--- src/rtl/ctrl_pkg.sv ---
// Shared control-bundle types, opcode constants and encodings for the RV32I pipeline control unit.
package ctrl_pkg;

    localparam logic [4:0] OP_LOAD   = 5'b00000;
    localparam logic [4:0] OP_OPIMM  = 5'b00100;
    localparam logic [4:0] OP_AUIPC  = 5'b00101;
    localparam logic [4:0] OP_STORE  = 5'b01000;
    localparam logic [4:0] OP_R      = 5'b01100;
    localparam logic [4:0] OP_LUI    = 5'b01101;
    localparam logic [4:0] OP_BRANCH = 5'b11000;
    localparam logic [4:0] OP_JALR   = 5'b11001;
    localparam logic [4:0] OP_JAL    = 5'b11011;

    localparam logic [6:0] F7_MULDIV = 7'b0000001;

    localparam logic [1:0] ALUOP_ADD    = 2'b00;
    localparam logic [1:0] ALUOP_BRANCH = 2'b01;
    localparam logic [1:0] ALUOP_FUNCT  = 2'b10;

    localparam logic [1:0] MTOREG_NONE  = 2'b00;
    localparam logic [1:0] MTOREG_ALU   = 2'b01;
    localparam logic [1:0] MTOREG_MEM   = 2'b10;
    localparam logic [1:0] MTOREG_UPPER = 2'b11;

    typedef struct packed {
        logic       branch;
        logic       mr;
        logic       mwrite;
        logic       alusrc;
        logic       regwr;
        logic       jal;
        logic       jalr;
        logic       md;
        logic [1:0] aluop;
        logic [1:0] mtoreg;
    } ctrl_t;

    localparam int unsigned CTRL_W    = $bits(ctrl_t);
    localparam ctrl_t       CTRL_NONE = '0;

    typedef enum logic [0:0] {
        MD_IDLE,
        MD_BUSY
    } md_state_t;

    function automatic logic op_uses_rs2(input logic [4:0] op);
        return (op == OP_R) || (op == OP_STORE) || (op == OP_BRANCH);
    endfunction

endpackage

--- src/rtl/ctrl_decoder.sv ---
// Combinational RV32I instruction decoder producing the control bundle and an illegal flag.
module ctrl_decoder
    import ctrl_pkg::*;
#(
    parameter bit MD_EN = 1'b1
) (
    input  logic              valid_i,
    input  logic [31:0]       instr_i,
    output logic [CTRL_W-1:0] ctrl_o,
    output logic              uses_rs2_o,
    output logic              illegal_o
);

    ctrl_t      c;
    logic       known;
    logic [4:0] op;
    logic       is_md;

    assign op    = instr_i[6:2];
    assign is_md = (instr_i[31:25] == F7_MULDIV);

    always_comb begin
        c     = CTRL_NONE;
        known = 1'b1;
        case (op)
            OP_R: begin
                if (is_md && !MD_EN) begin
                    known = 1'b0;
                end else begin
                    c.regwr  = 1'b1;
                    c.aluop  = ALUOP_FUNCT;
                    c.mtoreg = MTOREG_ALU;
                    c.md     = is_md;
                end
            end
            OP_OPIMM: begin
                c.alusrc = 1'b1;
                c.regwr  = 1'b1;
                c.aluop  = ALUOP_FUNCT;
                c.mtoreg = MTOREG_ALU;
            end
            OP_LOAD: begin
                c.mr     = 1'b1;
                c.alusrc = 1'b1;
                c.regwr  = 1'b1;
                c.mtoreg = MTOREG_MEM;
            end
            OP_STORE: begin
                c.mwrite = 1'b1;
                c.alusrc = 1'b1;
            end
            OP_BRANCH: begin
                c.branch = 1'b1;
                c.aluop  = ALUOP_BRANCH;
            end
            OP_JAL: begin
                c.jal    = 1'b1;
                c.alusrc = 1'b1;
                c.regwr  = 1'b1;
                c.mtoreg = MTOREG_ALU;
            end
            OP_JALR: begin
                c.jalr   = 1'b1;
                c.alusrc = 1'b1;
                c.regwr  = 1'b1;
                c.mtoreg = MTOREG_ALU;
            end
            OP_AUIPC: begin
                c.alusrc = 1'b1;
                c.regwr  = 1'b1;
                c.aluop  = ALUOP_FUNCT;
                c.mtoreg = MTOREG_UPPER;
            end
            OP_LUI: begin
                c.alusrc = 1'b1;
                c.regwr  = 1'b1;
                c.mtoreg = MTOREG_UPPER;
            end
            default: known = 1'b0;
        endcase
        // Compressed/reserved encodings never decode.
        if (instr_i[1:0] != 2'b11) begin
            known = 1'b0;
        end
        if (!known) begin
            c = CTRL_NONE;
        end
    end

    assign ctrl_o     = c;
    assign uses_rs2_o = known & op_uses_rs2(op);
    assign illegal_o  = valid_i & ~known;

endmodule

--- src/rtl/ctrl_pipe_unit.sv ---
// Pipelined control unit: decode in ID, control registers for EX/MEM/WB, and the
// stall/flush/mul-div hold decisions.
module ctrl_pipe_unit
    import ctrl_pkg::*;
#(
    parameter int unsigned RA_W  = 5,
    parameter bit          MD_EN = 1'b1
) (
    input  logic              clk,
    input  logic              rst_n,
    input  logic              id_valid,
    input  logic [31:0]       id_instr,
    input  logic              ex_redirect,
    input  logic              md_done,
    output logic              md_start,
    output logic              stall,
    output logic              flush,
    output logic              illegal,
    output logic [CTRL_W-1:0] ex_ctrl,
    output logic [CTRL_W-1:0] mem_ctrl,
    output logic [CTRL_W-1:0] wb_ctrl,
    output logic [RA_W-1:0]   ex_rd,
    output logic [RA_W-1:0]   mem_rd,
    output logic [RA_W-1:0]   wb_rd,
    output logic              ex_valid,
    output logic              mem_valid,
    output logic              wb_valid
);

    ctrl_t           dec_ctrl;
    logic            dec_uses_rs2;
    logic            dec_illegal;
    logic [RA_W-1:0] id_rd;
    logic [RA_W-1:0] id_rs1;
    logic [RA_W-1:0] id_rs2;

    ctrl_decoder #(
        .MD_EN(MD_EN)
    ) u_dec (
        .valid_i   (id_valid),
        .instr_i   (id_instr),
        .ctrl_o    (dec_ctrl),
        .uses_rs2_o(dec_uses_rs2),
        .illegal_o (dec_illegal)
    );

    assign id_rd  = RA_W'(id_instr[11:7]);
    assign id_rs1 = RA_W'(id_instr[19:15]);
    assign id_rs2 = RA_W'(id_instr[24:20]);

    md_state_t       md_state_q, md_state_d;
    logic            ex_valid_q, ex_valid_d;
    ctrl_t           ex_ctrl_q, ex_ctrl_d;
    logic [RA_W-1:0] ex_rd_q, ex_rd_d;
    logic            mem_valid_q, mem_valid_d;
    ctrl_t           mem_ctrl_q, mem_ctrl_d;
    logic [RA_W-1:0] mem_rd_q, mem_rd_d;
    logic            wb_valid_q, wb_valid_d;
    ctrl_t           wb_ctrl_q, wb_ctrl_d;
    logic [RA_W-1:0] wb_rd_q, wb_rd_d;

    logic load_use;
    logic stall_c, flush_c, md_start_c;
    logic id_ex_hold, id_ex_bubble, ex_mem_bubble;

    assign load_use = id_valid && ex_valid_q && ex_ctrl_q.mr && (ex_rd_q != '0) &&
                      ((ex_rd_q == id_rs1) || ((ex_rd_q == id_rs2) && dec_uses_rs2));

    always_comb begin
        md_state_d    = md_state_q;
        stall_c       = 1'b0;
        flush_c       = 1'b0;
        md_start_c    = 1'b0;
        id_ex_hold    = 1'b0;
        id_ex_bubble  = 1'b0;
        ex_mem_bubble = 1'b0;
        if (ex_redirect) begin
            // Redirect outranks everything and abandons any mul/div wait.
            flush_c      = 1'b1;
            id_ex_bubble = 1'b1;
            md_state_d   = MD_IDLE;
        end else begin
            unique case (md_state_q)
                MD_IDLE: begin
                    if (ex_valid_q && ex_ctrl_q.md) begin
                        md_start_c    = 1'b1;
                        stall_c       = 1'b1;
                        id_ex_hold    = 1'b1;
                        ex_mem_bubble = 1'b1;
                        md_state_d    = MD_BUSY;
                    end else if (load_use) begin
                        stall_c      = 1'b1;
                        id_ex_bubble = 1'b1;
                    end
                end
                MD_BUSY: begin
                    if (md_done) begin
                        md_state_d = MD_IDLE;
                    end else begin
                        stall_c       = 1'b1;
                        id_ex_hold    = 1'b1;
                        ex_mem_bubble = 1'b1;
                    end
                end
                default: md_state_d = MD_IDLE;
            endcase
        end
    end

    always_comb begin
        ex_valid_d = ex_valid_q;
        ex_ctrl_d  = ex_ctrl_q;
        ex_rd_d    = ex_rd_q;
        if (id_ex_bubble) begin
            ex_valid_d = 1'b0;
            ex_ctrl_d  = CTRL_NONE;
            ex_rd_d    = '0;
        end else if (!id_ex_hold) begin
            ex_valid_d = id_valid;
            ex_ctrl_d  = id_valid ? dec_ctrl : CTRL_NONE;
            ex_rd_d    = id_valid ? id_rd : '0;
        end

        mem_valid_d = ex_mem_bubble ? 1'b0 : ex_valid_q;
        mem_ctrl_d  = ex_mem_bubble ? CTRL_NONE : ex_ctrl_q;
        mem_rd_d    = ex_mem_bubble ? '0 : ex_rd_q;

        wb_valid_d = mem_valid_q;
        wb_ctrl_d  = mem_ctrl_q;
        wb_rd_d    = mem_rd_q;
    end

    always_ff @(posedge clk or negedge rst_n) begin
        if (!rst_n) begin
            md_state_q  <= MD_IDLE;
            ex_valid_q  <= 1'b0;
            ex_ctrl_q   <= CTRL_NONE;
            ex_rd_q     <= '0;
            mem_valid_q <= 1'b0;
            mem_ctrl_q  <= CTRL_NONE;
            mem_rd_q    <= '0;
            wb_valid_q  <= 1'b0;
            wb_ctrl_q   <= CTRL_NONE;
            wb_rd_q     <= '0;
        end else begin
            md_state_q  <= md_state_d;
            ex_valid_q  <= ex_valid_d;
            ex_ctrl_q   <= ex_ctrl_d;
            ex_rd_q     <= ex_rd_d;
            mem_valid_q <= mem_valid_d;
            mem_ctrl_q  <= mem_ctrl_d;
            mem_rd_q    <= mem_rd_d;
            wb_valid_q  <= wb_valid_d;
            wb_ctrl_q   <= wb_ctrl_d;
            wb_rd_q     <= wb_rd_d;
        end
    end

    // Control outputs stay quiet while reset is held, even with live ID/redirect inputs.
    assign stall    = stall_c & rst_n;
    assign flush    = flush_c & rst_n;
    assign md_start = md_start_c & rst_n;
    assign illegal  = dec_illegal & rst_n;

    assign ex_ctrl   = ex_ctrl_q;
    assign mem_ctrl  = mem_ctrl_q;
    assign wb_ctrl   = wb_ctrl_q;
    assign ex_rd     = ex_rd_q;
    assign mem_rd    = mem_rd_q;
    assign wb_rd     = wb_rd_q;
    assign ex_valid  = ex_valid_q;
    assign mem_valid = mem_valid_q;
    assign wb_valid  = wb_valid_q;

endmodule

--- config.mk ---
export PLATFORM = asap7
export DESIGN_NAME = ctrl_pipe_unit
export DESIGN_NICKNAME = d
export VERILOG_FILES = /design/src/rtl/ctrl_pkg.sv /design/src/rtl/ctrl_decoder.sv /design/src/rtl/ctrl_pipe_unit.sv
export SDC_FILE = /design/constraint.sdc
export NUM_CORES = 1
export LEC_CHECK = 0
export ABC_AREA = 1
export CORE_ASPECT_RATIO = 0.8
export CORE_MARGIN = 1.5
export CORE_UTILIZATION = 50
export CORNER = WC
export CTS_CLUSTER_SIZE = 14
export DETAILED_ROUTE_END_ITERATION = 10
export DONT_BUFFER_PORTS = 1
export PLACE_DENSITY = 0.78
export SLEW_MARGIN = 20
export SYNTH_ARGS = -nofsm -noshare
export SYNTH_HDL_FRONTEND = slang
export SYNTH_SLANG_ARGS = --single-unit
--- constraint.sdc ---
# times in ps, capacitances in fF
create_clock -name clk -period 710 [get_ports clk]
set_clock_uncertainty 20 [all_clocks]
set_input_delay 142 -clock clk [delete_from_list [all_inputs] [get_ports clk]]
set_output_delay 142 -clock clk [all_outputs]
set_load 1 [all_outputs]
* Yosys cells after proc, flatten, opt, wreduce, memory -nomap -nowiden *
Cells that the tools add are included.
Widths: inputs -> output; s select.

storage, ports and cells
  flip-flop bits (word level) = 55
  input port bits = 37
  output and inout bits = 58
  logic and storage cells = 113

operators by class
  eq/ne operators = 13
  muxes and demuxes = 38
  bitwise operators = 8
  reductions and logical operators = 17

operators with widths
  cell                number
  $mux 12             5
  $mux 1              25
  $mux 5              4
  $eq 5x4->1 const B  3
  $eq 5x5->1 const B  3
  $reduce_or 7->1     2
  $eq 5x3->1 const B  2
  $eq 5x5->1          2
  $reduce_or 9->1     1
  $eq 7x1->1 const B  1
  $and 1x1->1         6
  $logic_and 1x1->1   6
  $pmux 2 s3          1
  $logic_not 5->1     1
  $reduce_bool 5->1   1
  $ne 2x2->1 const B  2
  $pmux 1 s2          2
  $pmux 2 s2          1
  $reduce_or 4->1     1
  $logic_or 1x1->1    3
  $reduce_or 3->1     1
  $not 1->1           2
  $reduce_or 2->1     1

* Longest topological paths before layout *
Gate-level depths: netlist of run 1.

  word-level depth = 13
  depth in mapped cells = 9
  depth with buffers taken out = 9

* Modules after synthesis *
Synthesis of run 1 repeated with hierarchy kept, for this count alone.

second synthesis, totals
  cells, all modules = 277
  area total of the unflattened synthesis = 39.949 um^2

by module, submodules not included
  module          instances  cells an instance  area an instance (um^2)  seq. area each (um^2)
  ctrl_pipe_unit  1          221                33.680                   20.849
  ctrl_decoder    1          56                 6.269                    0.000

* Worst setup path before layout of run 1 *
Ideal clock, no wire load.

  kind = input-to-output
  start point = in id_instr[4]
  end point = out illegal
  arrival = 348.9 ps
  setup slack = 199.1 ps
  cell stages on the path = 7
  path buffers = 1
  path through = BUFx3 > NOR2x1 > AND3x1 > NOR2x1 > NAND2x1 > OAI21x1 > AND3x1

between the ends
  longest elaborated chain between the ends = 7
  elaborated cells on any way between the ends = 15

RTL lines
  item                                      RTL line               text
  start: declaration                        ctrl_pipe_unit.sv:12   input logic [31:0] id_instr,
  $eq 5x3->1, or another cell as far along  ctrl_decoder.sv:25     case (op)
  $reduce_or 9->1 (no source line) *        -
  $mux 1 *                                  ctrl_decoder.sv:25
  $mux 1 *                                  ctrl_decoder.sv:82     if (instr_i[1:0] != 2'b11) begin
  $not 1->1 *                               ctrl_decoder.sv:92     assign illegal_o = valid_i & ~known;
  $and 1x1->1 *                             ctrl_decoder.sv:92
  $and 1x1->1 *                             ctrl_pipe_unit.sv:163  assign illegal = dec_illegal & rst_n;
  end: declaration                          ctrl_pipe_unit.sv:18   output logic illegal,

Every way passes the cells marked *; elsewhere a longest branch is shown, timed or not.

* Worst setup path in the final report of run 1 *
  start point = reg ex_rd_q[3] (netlist: ex_rd[3])
  end point = out stall

between the ends
  longest elaborated chain between the ends = 9
  elaborated cells on any way between the ends = 12

RTL lines
  item                      RTL line               text
  start: declaration        ctrl_pipe_unit.sv:54   logic [RA_W-1:0] ex_rd_q, ex_rd_d;
  start signal: assignment  ctrl_pipe_unit.sv:149  ex_rd_q <= ex_rd_d;
  $eq 5x5->1                ctrl_pipe_unit.sv:67   ((ex_rd_q == id_rs1) || ((ex_rd_q == id_rs2) && dec_uses_rs2));
  $logic_and 1x1->1         ctrl_pipe_unit.sv:67
  $logic_or 1x1->1          ctrl_pipe_unit.sv:67
  $logic_and 1x1->1 *       ctrl_pipe_unit.sv:66   assign load_use = id_valid && ex_valid_q && ex_ctrl_q.mr && (ex_rd_q != '0) &&
  $mux 1 *                  ctrl_pipe_unit.sv:91   end else if (load_use) begin
  $mux 1 *                  ctrl_pipe_unit.sv:85   if (ex_valid_q && ex_ctrl_q.md) begin
  $pmux 1 s2 *              ctrl_pipe_unit.sv:83   unique case (md_state_q)
  $mux 1 *                  ctrl_pipe_unit.sv:77   if (ex_redirect) begin
  $and 1x1->1 *             ctrl_pipe_unit.sv:160  assign stall = stall_c & rst_n;
  end: declaration          ctrl_pipe_unit.sv:16   output logic stall,

Marked as above.

==> metrics, run 1 <==
Max-Slew Margin vs Limit 0.384; clock latency on the worst-skew pair 90 ps; total number of vias 2064; Detail Placement HPWL 531 um; num rows 27; maximum VDD drop 0.757 mV; flops & latches, synth 52; Synth top area share 0.545; max-slew violations 0; gpl congestion 0.521; M3 GRT Util 0.114; drt total wl 651 um; H-tree Lvls 2; Hold Path Depth 2; proportion of layout cells with a drive suffix above 1 0.134; Fmax 1650 MHz; Synth area leaders DFFASRHQNx1 54%, INVx1 7.4%, OAI21x1 7.1%; Vias per Instance 5.75; min-delay src id_instr[10]; # DRC 0; Die H 10.6 um; kind of end point of the critical path output pin; Setup WS pre-CTS 161 ps; R2R Path Start ex_valid$_DFFE_PN0P_; P_leak 0.344 uW; Final Hold Viols 0; ys async rst share 1.00; GR Util M4 0.0395; Core Footprint 68.9 um^2; Final Instance Area 40.4 um^2; vias in the first global route approximately 1900; area grow syn2layout 11.7%; die width 12.5 um; Syn. warnings 1; largest family of logic cells by synthesized area simple AND/OR/NAND/NOR gates; # nets final 341; initial core utilization 0.525; WS Path Type flop to output pin; die area ~130 um^2; Synth area leader DFFASRHQNx1; Hold EP ex_rd[3]$_DFFE_PN0P_; Post-Syn Area per Cell 0.144 um^2; Setup Viol. Count Final 0; remaining antenna violation count 0; Hold Buf Count CTS 1; Pwr Density 2070 nW/um^2; Post-Place Cells 350; library cells used by synthesis 25; I/O pin cnt 95; worst flop-to-flop path endpoint ex_ctrl[5]$_DFFE_PN0P_; xor/xnor share of the synthesized area 0.0443; most frequent cell after synthesis INVx1; grt total ovfl 0; clock sinks 52; Min Clock Period, post-route around 610 ps; Req. time, crit path 548 ps; router iterations before antenna repair 2; Post-CTS Setup Inserts 0; fin cells 359; Post-Syn Area 36.2 um^2; Buffers on Ports 0; largest net degree at the start of global routing 53; CP Launch Type flop; worst slew pin tran ~200 ps; Num CTS Buffers 5; DR WL/cell 1.81 um; Antenna diodes 0; clk buf depth 2; Setup TNS 0 ps; sequential area share after synthesis 0.545; post-synthesis simple-gate area fraction 0.199; global-route wire length before repair 999 um; Clock Tree Root BUFx2; status finished, final reports clean; GR Util M2 0.122; CTS tree built; crit path max fanout 4; Worst Setup Slack, final 103 ps; maximum capacitance violations 0; busiest grt layer M2; Syn Inst Count 252; GR Util All Layers 0.0610; Reg2Reg Depth 8; Layout fillers 357; worst hold path type input pin to flop; First DRT Iteration DRCs 60; complex-gate fraction of the synthesized area 0.0999; post-placement cell area 39.4 um^2; period utilization 0.855; post-synthesis adder-cell area fraction 0; clk slew on worst S/H paths 81 ps; RSZ-0062 raised after global routing false; Commonest cells post-synth 61 x INVx1, 52 x DFFASRHQNx1, 26 x NAND2x1; Crit path arrival time roughly 450 ps; Top FF cell, synth DFFASRHQNx1; Reg2Reg Setup Slack 158 ps
==> metal layers <==
metal	part of all wire	wire length [um]	vias to the layer above
M1	-	-	782
M2	0.31	205	1075
M3	0.44	286	150
M4	0.17	108	57
M5	0.078	51	0
M6	0	0	0
M7	0	0	-
==> worst max path at each step <==
stage,startpoint,to,slack (ps),cells after the start
after floorplan,id_instr[4],illegal,199,7
after global placement,ex_valid$_DFFE_PN0P_,ex_valid$_DFFE_PN0P_,176,8
after detailed placement,ex_valid$_DFFE_PN0P_,ex_valid$_DFFE_PN0P_,161,8
after CTS,ex_rd[3]$_DFFE_PN0P_,stall,101,7
after global routing,ex_rd[3]$_DFFE_PN0P_,stall,88,7
final,ex_rd[3]$_DFFE_PN0P_,stall,103,7
==> through the flow <==
step	util	hold slack, ps	power [uW]
2_1_floorplan	-	55.4	51.4
3_3_place_gp	0.571	57.5	51.9
3_5_place_dp	0.571	58.4	52.0
4_1_cts	0.587	12.7	84.2
5_1_grt	0.587	8.05	87.0
6_report	0.587	14.0	83.6
==> area by class of cell <==
| cell class | instances | area (um^2) | share of cell area |
|---|---|---|---|
| flip-flops and latches | 52 | 19.7 | 0.488 |
| multi-input cells | 120 | 12.4 | 0.307 |
| inverters | 71 | 3.25 | 0.0804 |
| tie cells | 52 | 2.27 | 0.0563 |
| well taps | 54 | 1.57 | 0.0389 |
| clock inverters | 3 | 0.525 | 0.0130 |
| clock buffers | 5 | 0.365 | 0.00902 |
| repair buffers | 2 | 0.321 | 0.00793 |
==> report_power, final <==
group          switching (uW)  internal, uW
clock network            23.1          8.47
logic                    7.19          3.83
registers               0.808          39.9
total                    31.1          52.2
==> cell usage in the layout (no fill, tap or decap), types with 2 or more instances in the layout <==
| cell | synthesis | routed |
|---|---|---|
| AND3x1 | 6 | 6 |
| INVx1 | 61 | 61 |
| AO21x1 | 3 | 3 |
| OR3x1 | 4 | 4 |
| XOR2x2 | 4 | 4 |
| XNOR2x2 | 6 | 6 |
| TIEHIx1 | 1 | 52 |
| OAI21x1 | 22 | 22 |
| OR2x2 | 2 | 2 |
| NAND2x1 | 26 | 26 |
| DFFASRHQNx1 | 52 | 52 |
| AND2x2 | 8 | 8 |
| INVx5 | 0 | 2 |
| INVx2 | 10 | 10 |
| AOI21x1 | 4 | 4 |
| NOR2x1 | 25 | 25 |
| BUFx2 | 4 | 5 |
| NAND3x1 | 2 | 2 |
| OR4x1 | 4 | 4 |
==> state kept, by name, summed over array words and instances, names as in the netlist <==
| name | count |
|---|---|
| ex_valid | 1 |
| ex_rd | 5 |
| wb_ctrl | 11 |
| ex_ctrl | 11 |
| mem_rd | 5 |
| md_state_q | 1 |
| wb_valid | 1 |
| mem_valid | 1 |
| mem_ctrl | 11 |
| wb_rd | 5 |
==> logic make-up after synthesis <==
group | after synthesis
and+or+nand+nor | 79
buffers and inverters | 79
DFF | 52
AOI/OAI and AO/OA | 31
xor gates and xnor gates | 10
other | 1
==> worst max-delay path, stage by stage (launching register included) <==
cell and delay (ps):
DFFASRHQNx1 140, XOR2x2 60, NAND2x1 18, NOR2x1 23
NAND3x1 22, AOI21x1 24, AO21x1 36, AND2x2 32
(Power assumes the default switching activity.)
==> inputs of run 2 (changes only) <==
--- a/config.mk
+++ b/config.mk
@@ -6,14 +6,14 @@
 export NUM_CORES = 1
 export LEC_CHECK = 0
 export ABC_AREA = 1
-export CORE_ASPECT_RATIO = 0.8
+export CORE_ASPECT_RATIO = 0.6
 export CORE_MARGIN = 1.5
 export CORE_UTILIZATION = 50
 export CORNER = WC
 export CTS_CLUSTER_SIZE = 14
 export DETAILED_ROUTE_END_ITERATION = 10
 export DONT_BUFFER_PORTS = 1
-export PLACE_DENSITY = 0.78
+export PLACE_DENSITY = 0.68
 export SLEW_MARGIN = 20
 export SYNTH_ARGS = -nofsm -noshare
 export SYNTH_HDL_FRONTEND = slang
==> run 2 against run 1 <==
Effect of this change: first-iteration DRC count increased by 67%; non-clock buffer count unchanged; clock-buffer cell count increased by 1; sequential power about the same; global-route usage increased by 0.098 points; cell count decreased by 2.2%; critical endpoint unchanged.
==> metrics, run 2 (synthesized netlist as in run 1, its figures left out) <==
status finished, final reports clean; Layout fillers 379 (+6.2%); global-route wire length before repair 1010 um (+1.4%); die width 14.0 um (+12%); Final Hold Viols 0 (unchanged); WS Path Type flop to output pin; worst hold path type input pin to flop; WL M3 259 um (-9.4%); router iterations before antenna repair 3 (+1); Num CTS Buffers 5 (unchanged); clk slew on worst S/H paths 46 ps (-35 ps); Setup TNS 0 ps (unchanged); clock sinks 52 (unchanged); GR Util All Layers 0.0620 (+0.000983); kind of end point of the critical path output pin; period utilization 0.835 (-0.0204); Design Power 90.9 uW (+8.7%); Hold Path Depth 2 (unchanged); Setup Viol. Count Final 0 (unchanged); RSZ-0062 raised after global routing false; vias in the first global route 1905 (-2.2%); largest net degree at the start of global routing 53 (unchanged); Crit path arrival time 431 ps (-14 ps); Max-Slew Margin vs Limit 0.419 (+0.0350); First DRT Iteration DRCs 100 (+67%); clk buf depth 2 (unchanged); most frequent cells in the layout 61 x INVx1, 52 x DFFASRHQNx1, 52 x TIEHIx1; fin cells 351 (-2.2%); Vias per Instance 5.98 (+4.0%); area grow syn2layout 11.0%; # nets final 341 (unchanged); drt total wl 665 um (+2.2%); Req. time, crit path 548 ps (about the same); Detail Placement HPWL 535 um (+0.85%); gpl congestion 0.521 (+0.13%); M2 WL 247 um (+20%); num rows 23 (-15%); DR WL/cell 1.89 um (+4.5%); wire length on M4 99 um (-8.3%); Min Clock Period, post-route 593 ps (-14.5 ps); clock latency on the worst-skew pair 86 ps (-4 ps); area taken by multi-input logic gates 12.4 um^2 (unchanged); remaining antenna violation count 0 (unchanged); most common cell after layout, fill and taps aside INVx1; Pwr Density 2260 nW/um^2 (+9.3%); CTS tree built; die area 134 um^2 (+1.0%); total number of vias 2098 (+1.6%); Core Footprint 68.1 um^2 (-1.2%); H-tree Lvls 2 (unchanged); grt total ovfl 0 (unchanged); Antenna diodes 0 (unchanged); CP Launch Type flop; maximum capacitance violations 0 (unchanged); maximum VDD drop 1.50 mV (+98%); Die H 9.59 um (-9.6%); Buffers on Ports 0 (unchanged); # DRC 0 (unchanged); worst slew pin tran 186 ps (-11.2 ps); Post-Place Cells 342 (-2.3%); Fmax 1690 MHz (+2.4%); P_leak 0.347 uW (+0.85%); initial core utilization 0.532 (+0.00631); I/O pin cnt 95 (unchanged); proportion of layout cells with a drive suffix above 1 0.134 (unchanged); Reg2Reg Depth 8 (unchanged); max-slew violations 0 (unchanged); Clock Tree Root BUFx4; area taken by flip-flops and latches 19.7 um^2 (unchanged); crit path max fanout 4 (unchanged)
## run 2: metal layers
layer | vias up | GRT usage | share of wire
M7 | - | 0 | 0
M6 | 0 | 0 | 0
M5 | 0 | 0.0349 | 0.089
M4 | 56 | 0.0406 | 0.15
M3 | 156 | 0.102 | 0.39
M2 | 1104 | 0.132 | 0.37
M1 | 782 | - | -
## run 2: cell type report
class	count	area share
Clock buffer	6	0.0178
Clock inverter	2	0.00544
Inverter	71	0.0809
Multi-Input combinational cell	120	0.309
Sequential cell	52	0.491
Tap cell	46	0.0334
Tie cell	52	0.0566
Timing Repair Buffer	2	0.00653
## run 2: where the power goes
group	internal, uW	leakage, uW	switching [uW]
combinational	3.83	0.233	7.25
sequential	39.9	0.0970	0.798
clock	16.3	0.0164	22.4
total	60.1	0.347	30.5
## run 2: final timing paths
path | start | endpoint | slack [ps]
max | ex_rd[3]$_DFFE_PN0P_ | stall | 117
min | id_instr[7] | ex_rd[0]$_DFFE_PN0P_ | 27
min reg2reg | mem_rd[3]$_DFF_PN0_ | wb_rd[3]$_DFF_PN0_ | 51
max in group asynchronous | rst_n | wb_ctrl[6]$_DFF_PN0_ | 585
min in group asynchronous | rst_n | mem_rd[1]$_DFF_PN0_ | 34
max reg2reg | ex_valid$_DFFE_PN0P_ | ex_rd[1]$_DFFE_PN0P_ | 178
## run 2: metrics by stage
| step | worst slack [ps] | hold slack (ps) | cell area, um^2 | utilization |
|---|---|---|---|---|
| 3_3_place_gp | 193 | 57.9 | 39.1 | 0.574 |
| 6_report | 117 | 27.3 | 40.2 | 0.590 |
| 3_5_place_dp | 190 | 58.0 | 39.1 | 0.574 |
| 2_1_floorplan | 199 | 55.4 | 38.4 | - |
| 4_1_cts | 114 | 27.1 | 40.2 | 0.590 |
| 5_1_grt | 99.8 | 23.6 | 40.2 | 0.590 |
## run 2: worst max-delay path, cell delays in order, from the launching register on
cell         delay, ps
DFFASRHQNx1        129
XOR2x2              60
NAND2x1             18
NOR2x1              23
NAND3x1             22
AOI21x1             24
AO21x1              36
AND2x2              31
## run 2: timing repair
action,4_1_cts,5_1_grt
hold endpoints to repair,52,0
hold buffers,1,0
setup buffers,0,0
==> inputs of run 3 (changes only) <==
--- a/config.mk
+++ b/config.mk
@@ -5,7 +5,7 @@
 export SDC_FILE = /design/constraint.sdc
 export NUM_CORES = 1
 export LEC_CHECK = 0
-export ABC_AREA = 1
+export ABC_AREA = 0
 export CORE_ASPECT_RATIO = 0.6
 export CORE_MARGIN = 1.5
 export CORE_UTILIZATION = 50
==> constraint.sdc (replaced) <==
# times in ps, capacitances in fF
create_clock -name clk -period 590 [get_ports clk]
set_clock_uncertainty 20 [all_clocks]
set_input_delay 118 -clock clk [delete_from_list [all_inputs] [get_ports clk]]
set_output_delay 118 -clock clk [all_outputs]
set_load 1 [all_outputs]
==> run 3 against run 2 <==
Effect of this change: the run now ends with setup timing unresolved; global-route usage rose by 0.29 points; routed wire length rose by 0.15%; die area is 5.2% lower; worst setup slack worse by 140 ps; core utilization decreased by 1.5 points; highest routed layer unchanged.
==> metrics, run 3 <==
Worst Setup Slack, final -19.9 ps (-137 ps); Syn Inst Count 221 (-12%); Crit path arrival time 472 ps (+41 ps); clk slew on worst S/H paths 73 ps (+27 ps); Clock power frac 0.371 (-0.055); post-placement cell area 36.3 um^2 (-7.1%); Fmax 1640 MHz; Synth top area share 0.586 (+0.0415); ys async rst share 1.00 (unchanged); Final Instance Area 37.6 um^2 (-6.4%); net switching power 33.7 uW (+11%); GR Util All Layers 0.0649 (+0.00291); Final Util 0.575 (-0.0150); clk buf depth 2 (unchanged); I/O pin cnt 95 (unchanged); initial core utilization 0.514 (-0.0174); gpl congestion 0.510 (-2.1%); worst hold path type input pin to async pin; flops & latches, synth 52 (unchanged); # nets final 313 (-8.2%); Pwr Density 2570 nW/um^2 (+13%); clock sinks 52 (unchanged); DR WL/cell 2.06 um (+8.8%); complex-gate fraction of the synthesized area 0.101 (+0.00155); grt total ovfl 0 (unchanged); post-synthesis simple-gate area fraction 0.148 (-0.0507); most frequent cell after synthesis INVx1; xor/xnor share of the synthesized area 0.0516 (+0.00728); largest family of logic cells by synthesized area simple AND/OR/NAND/NOR gates; Post-Syn Area per Cell 0.152 um^2 (+5.9%); post-synthesis adder-cell area fraction 0 (unchanged); Die H 9.35 um (-2.5%); area taken by multi-input logic gates 10.1 um^2 (-18%); Core Footprint 65.4 um^2 (-3.9%); router iterations before antenna repair 4 (+1); period utilization 1.03; Detail Placement HPWL 524 um (-2.1%); Max-Slew Margin vs Limit 0.644 (+0.225); largest net degree at the start of global routing 53 (unchanged); kind of end point of the critical path output pin; CTS tree built; drt total wl 666 um (+0.15%); P_leak 0.308 uW (-11%); total number of vias 2041 (-2.7%); num rows 23 (unchanged); CP Launch Type flop; worst slew pin tran 114 ps (-71.9 ps); Layout fillers 346 (-8.7%); most frequent cells in the layout 62 x INVx1, 52 x DFFASRHQNx1, 52 x TIEHIx1; global-route wire length before repair 1030 um (+1.8%); most common cell after layout, fill and taps aside INVx1; Buffers on Ports 0 (unchanged); Syn. warnings 1 (unchanged); WS Path Type flop to output pin; vias in the first global route 1926 (+1.1%); area grow syn2layout 11.8%; Num CTS Buffers 5 (unchanged); remaining antenna violation count 0 (unchanged); crit path max fanout 4 (unchanged); Min Clock Period, post-route 610 ps; Req. time, crit path 452 ps (-96 ps); Synth area leader DFFASRHQNx1; Setup Viol. Count Final 1 (+1); Post-Syn Area 33.6 um^2 (-7.1%); area taken by flip-flops and latches 19.7 um^2 (unchanged); H-tree Lvls 2 (unchanged); maximum capacitance violations 0 (unchanged); First DRT Iteration DRCs 57 (-43%); Sw Ratio 0.350 (+0.0141); status complete, but fails checks; maximum VDD drop 1.86 mV (+24%); failing checks setup timing; die width 13.6 um (-2.8%); P_int 62.5 uW (+4.0%); Setup WS pre-CTS 84.1 ps (-106 ps); clock latency on the worst-skew pair 87 ps (about the same); Vias per Instance 6.32 (+5.7%); sequential share of power 0.507 (+0.058); Top FF cell, synth DFFASRHQNx1; RSZ-0062 raised after global routing true; Commonest cells post-synth 62 x INVx1, 52 x DFFASRHQNx1, 24 x AND2x2; library cells used by synthesis 25 (unchanged); Post-Place Cells 307 (-10%); Reg2Reg Setup Slack 87 ps (-91 ps); Synth area leaders DFFASRHQNx1 59%, INVx1 8.1%, AND2x2 6.2%; # DRC 0 (unchanged); Antenna diodes 0 (unchanged); proportion of layout cells with a drive suffix above 1 0.191 (+0.0569); Final Hold Viols 0 (unchanged); sequential area share after synthesis 0.586 (+0.0415); fin cells 323 (-8.0%); die area 127 um^2 (-5.2%); Clock Tree Root BUFx2; Comb pwr share 0.122 (-0.002); max-slew violations 0 (unchanged)
## run 3: layout make-up
cell class,instances,share of cell area
tap,46,0.0357
multi-input combinational,93,0.269
inverter,62,0.0721
clock inverter,2,0.00504
timing repair buffer,10,0.0221
clock buffer,6,0.0116
sequential,52,0.524
tie,52,0.0605
## run 3: cell families after synthesis
| group | count (synthesis) |
|---|---|
| flops | 52 |
| buf+inv | 75 |
| xor+xnor | 10 |
| simple gates | 53 |
| other cells | 1 |
| compound gates | 30 |
## run 3: layer usage
metal | routed length (um) | track usage
M2 | 229 | 0.134
M3 | 280 | 0.115
M4 | 99 | 0.0443
M5 | 56 | 0.0297
M6 | 0 | 0
M7 | 0 | 0
## run 3: what timing repair did
action,CTS,global route
endpoints found under the hold margin,57,0
setup buffers,2,0
setup endpoints to repair,1,1
hold buffers,6,0
pin swaps,3,1
## run 3: power by group through the flow
stage / Combinational [uW] / Clock [uW] / Sequential, uW
6_report: 11.7 / 35.8 / 49.0
5_1_grt: 12.6 / 38.6 / 49.1
4_1_cts: 11.7 / 36.6 / 49.0
3_5_place_dp: 9.39 / 0 / 50.6
3_3_place_gp: 9.33 / 0 / 50.6
2_1_floorplan: 9.09 / 0 / 50.5
## run 3: worst paths after layout
kind	startpoint	to	depth (start not counted)
max	ex_rd[4]$_DFFE_PN0P_	stall	6
min	rst_n	wb_ctrl[0]$_DFF_PN0_	1
max reg2reg	ex_rd[4]$_DFFE_PN0P_	ex_ctrl[5]$_DFFE_PN0P_	6
min reg2reg	mem_rd[0]$_DFF_PN0_	wb_rd[0]$_DFF_PN0_	1
max in group asynchronous	rst_n	ex_rd[0]$_DFFE_PN0P_	1
min in group clk	id_instr[3]	ex_ctrl[5]$_DFFE_PN0P_	2
## run 3: per-stage QoR
| stage | TNS (ps) | hold WS [ps] | total power [uW] |
|---|---|---|---|
| floorplan | 0 | 55.4 | 59.6 |
| global placement | 0 | 57.3 | 59.9 |
| detailed placement | 0 | 58.0 | 60.0 |
| CTS | -20.5 | 8.22 | 97.3 |
| global route | -38.5 | 0.889 | 100 |
| finish | -19.9 | 7.84 | 96.5 |
## run 3: critical path, stage by stage (launching register included)
cell	delay, ps
DFFASRHQNx1	139
XNOR2x1	46
OR5x1	69
OA21x2	41
OR3x1	43
INVx1	14
OA21x2	32
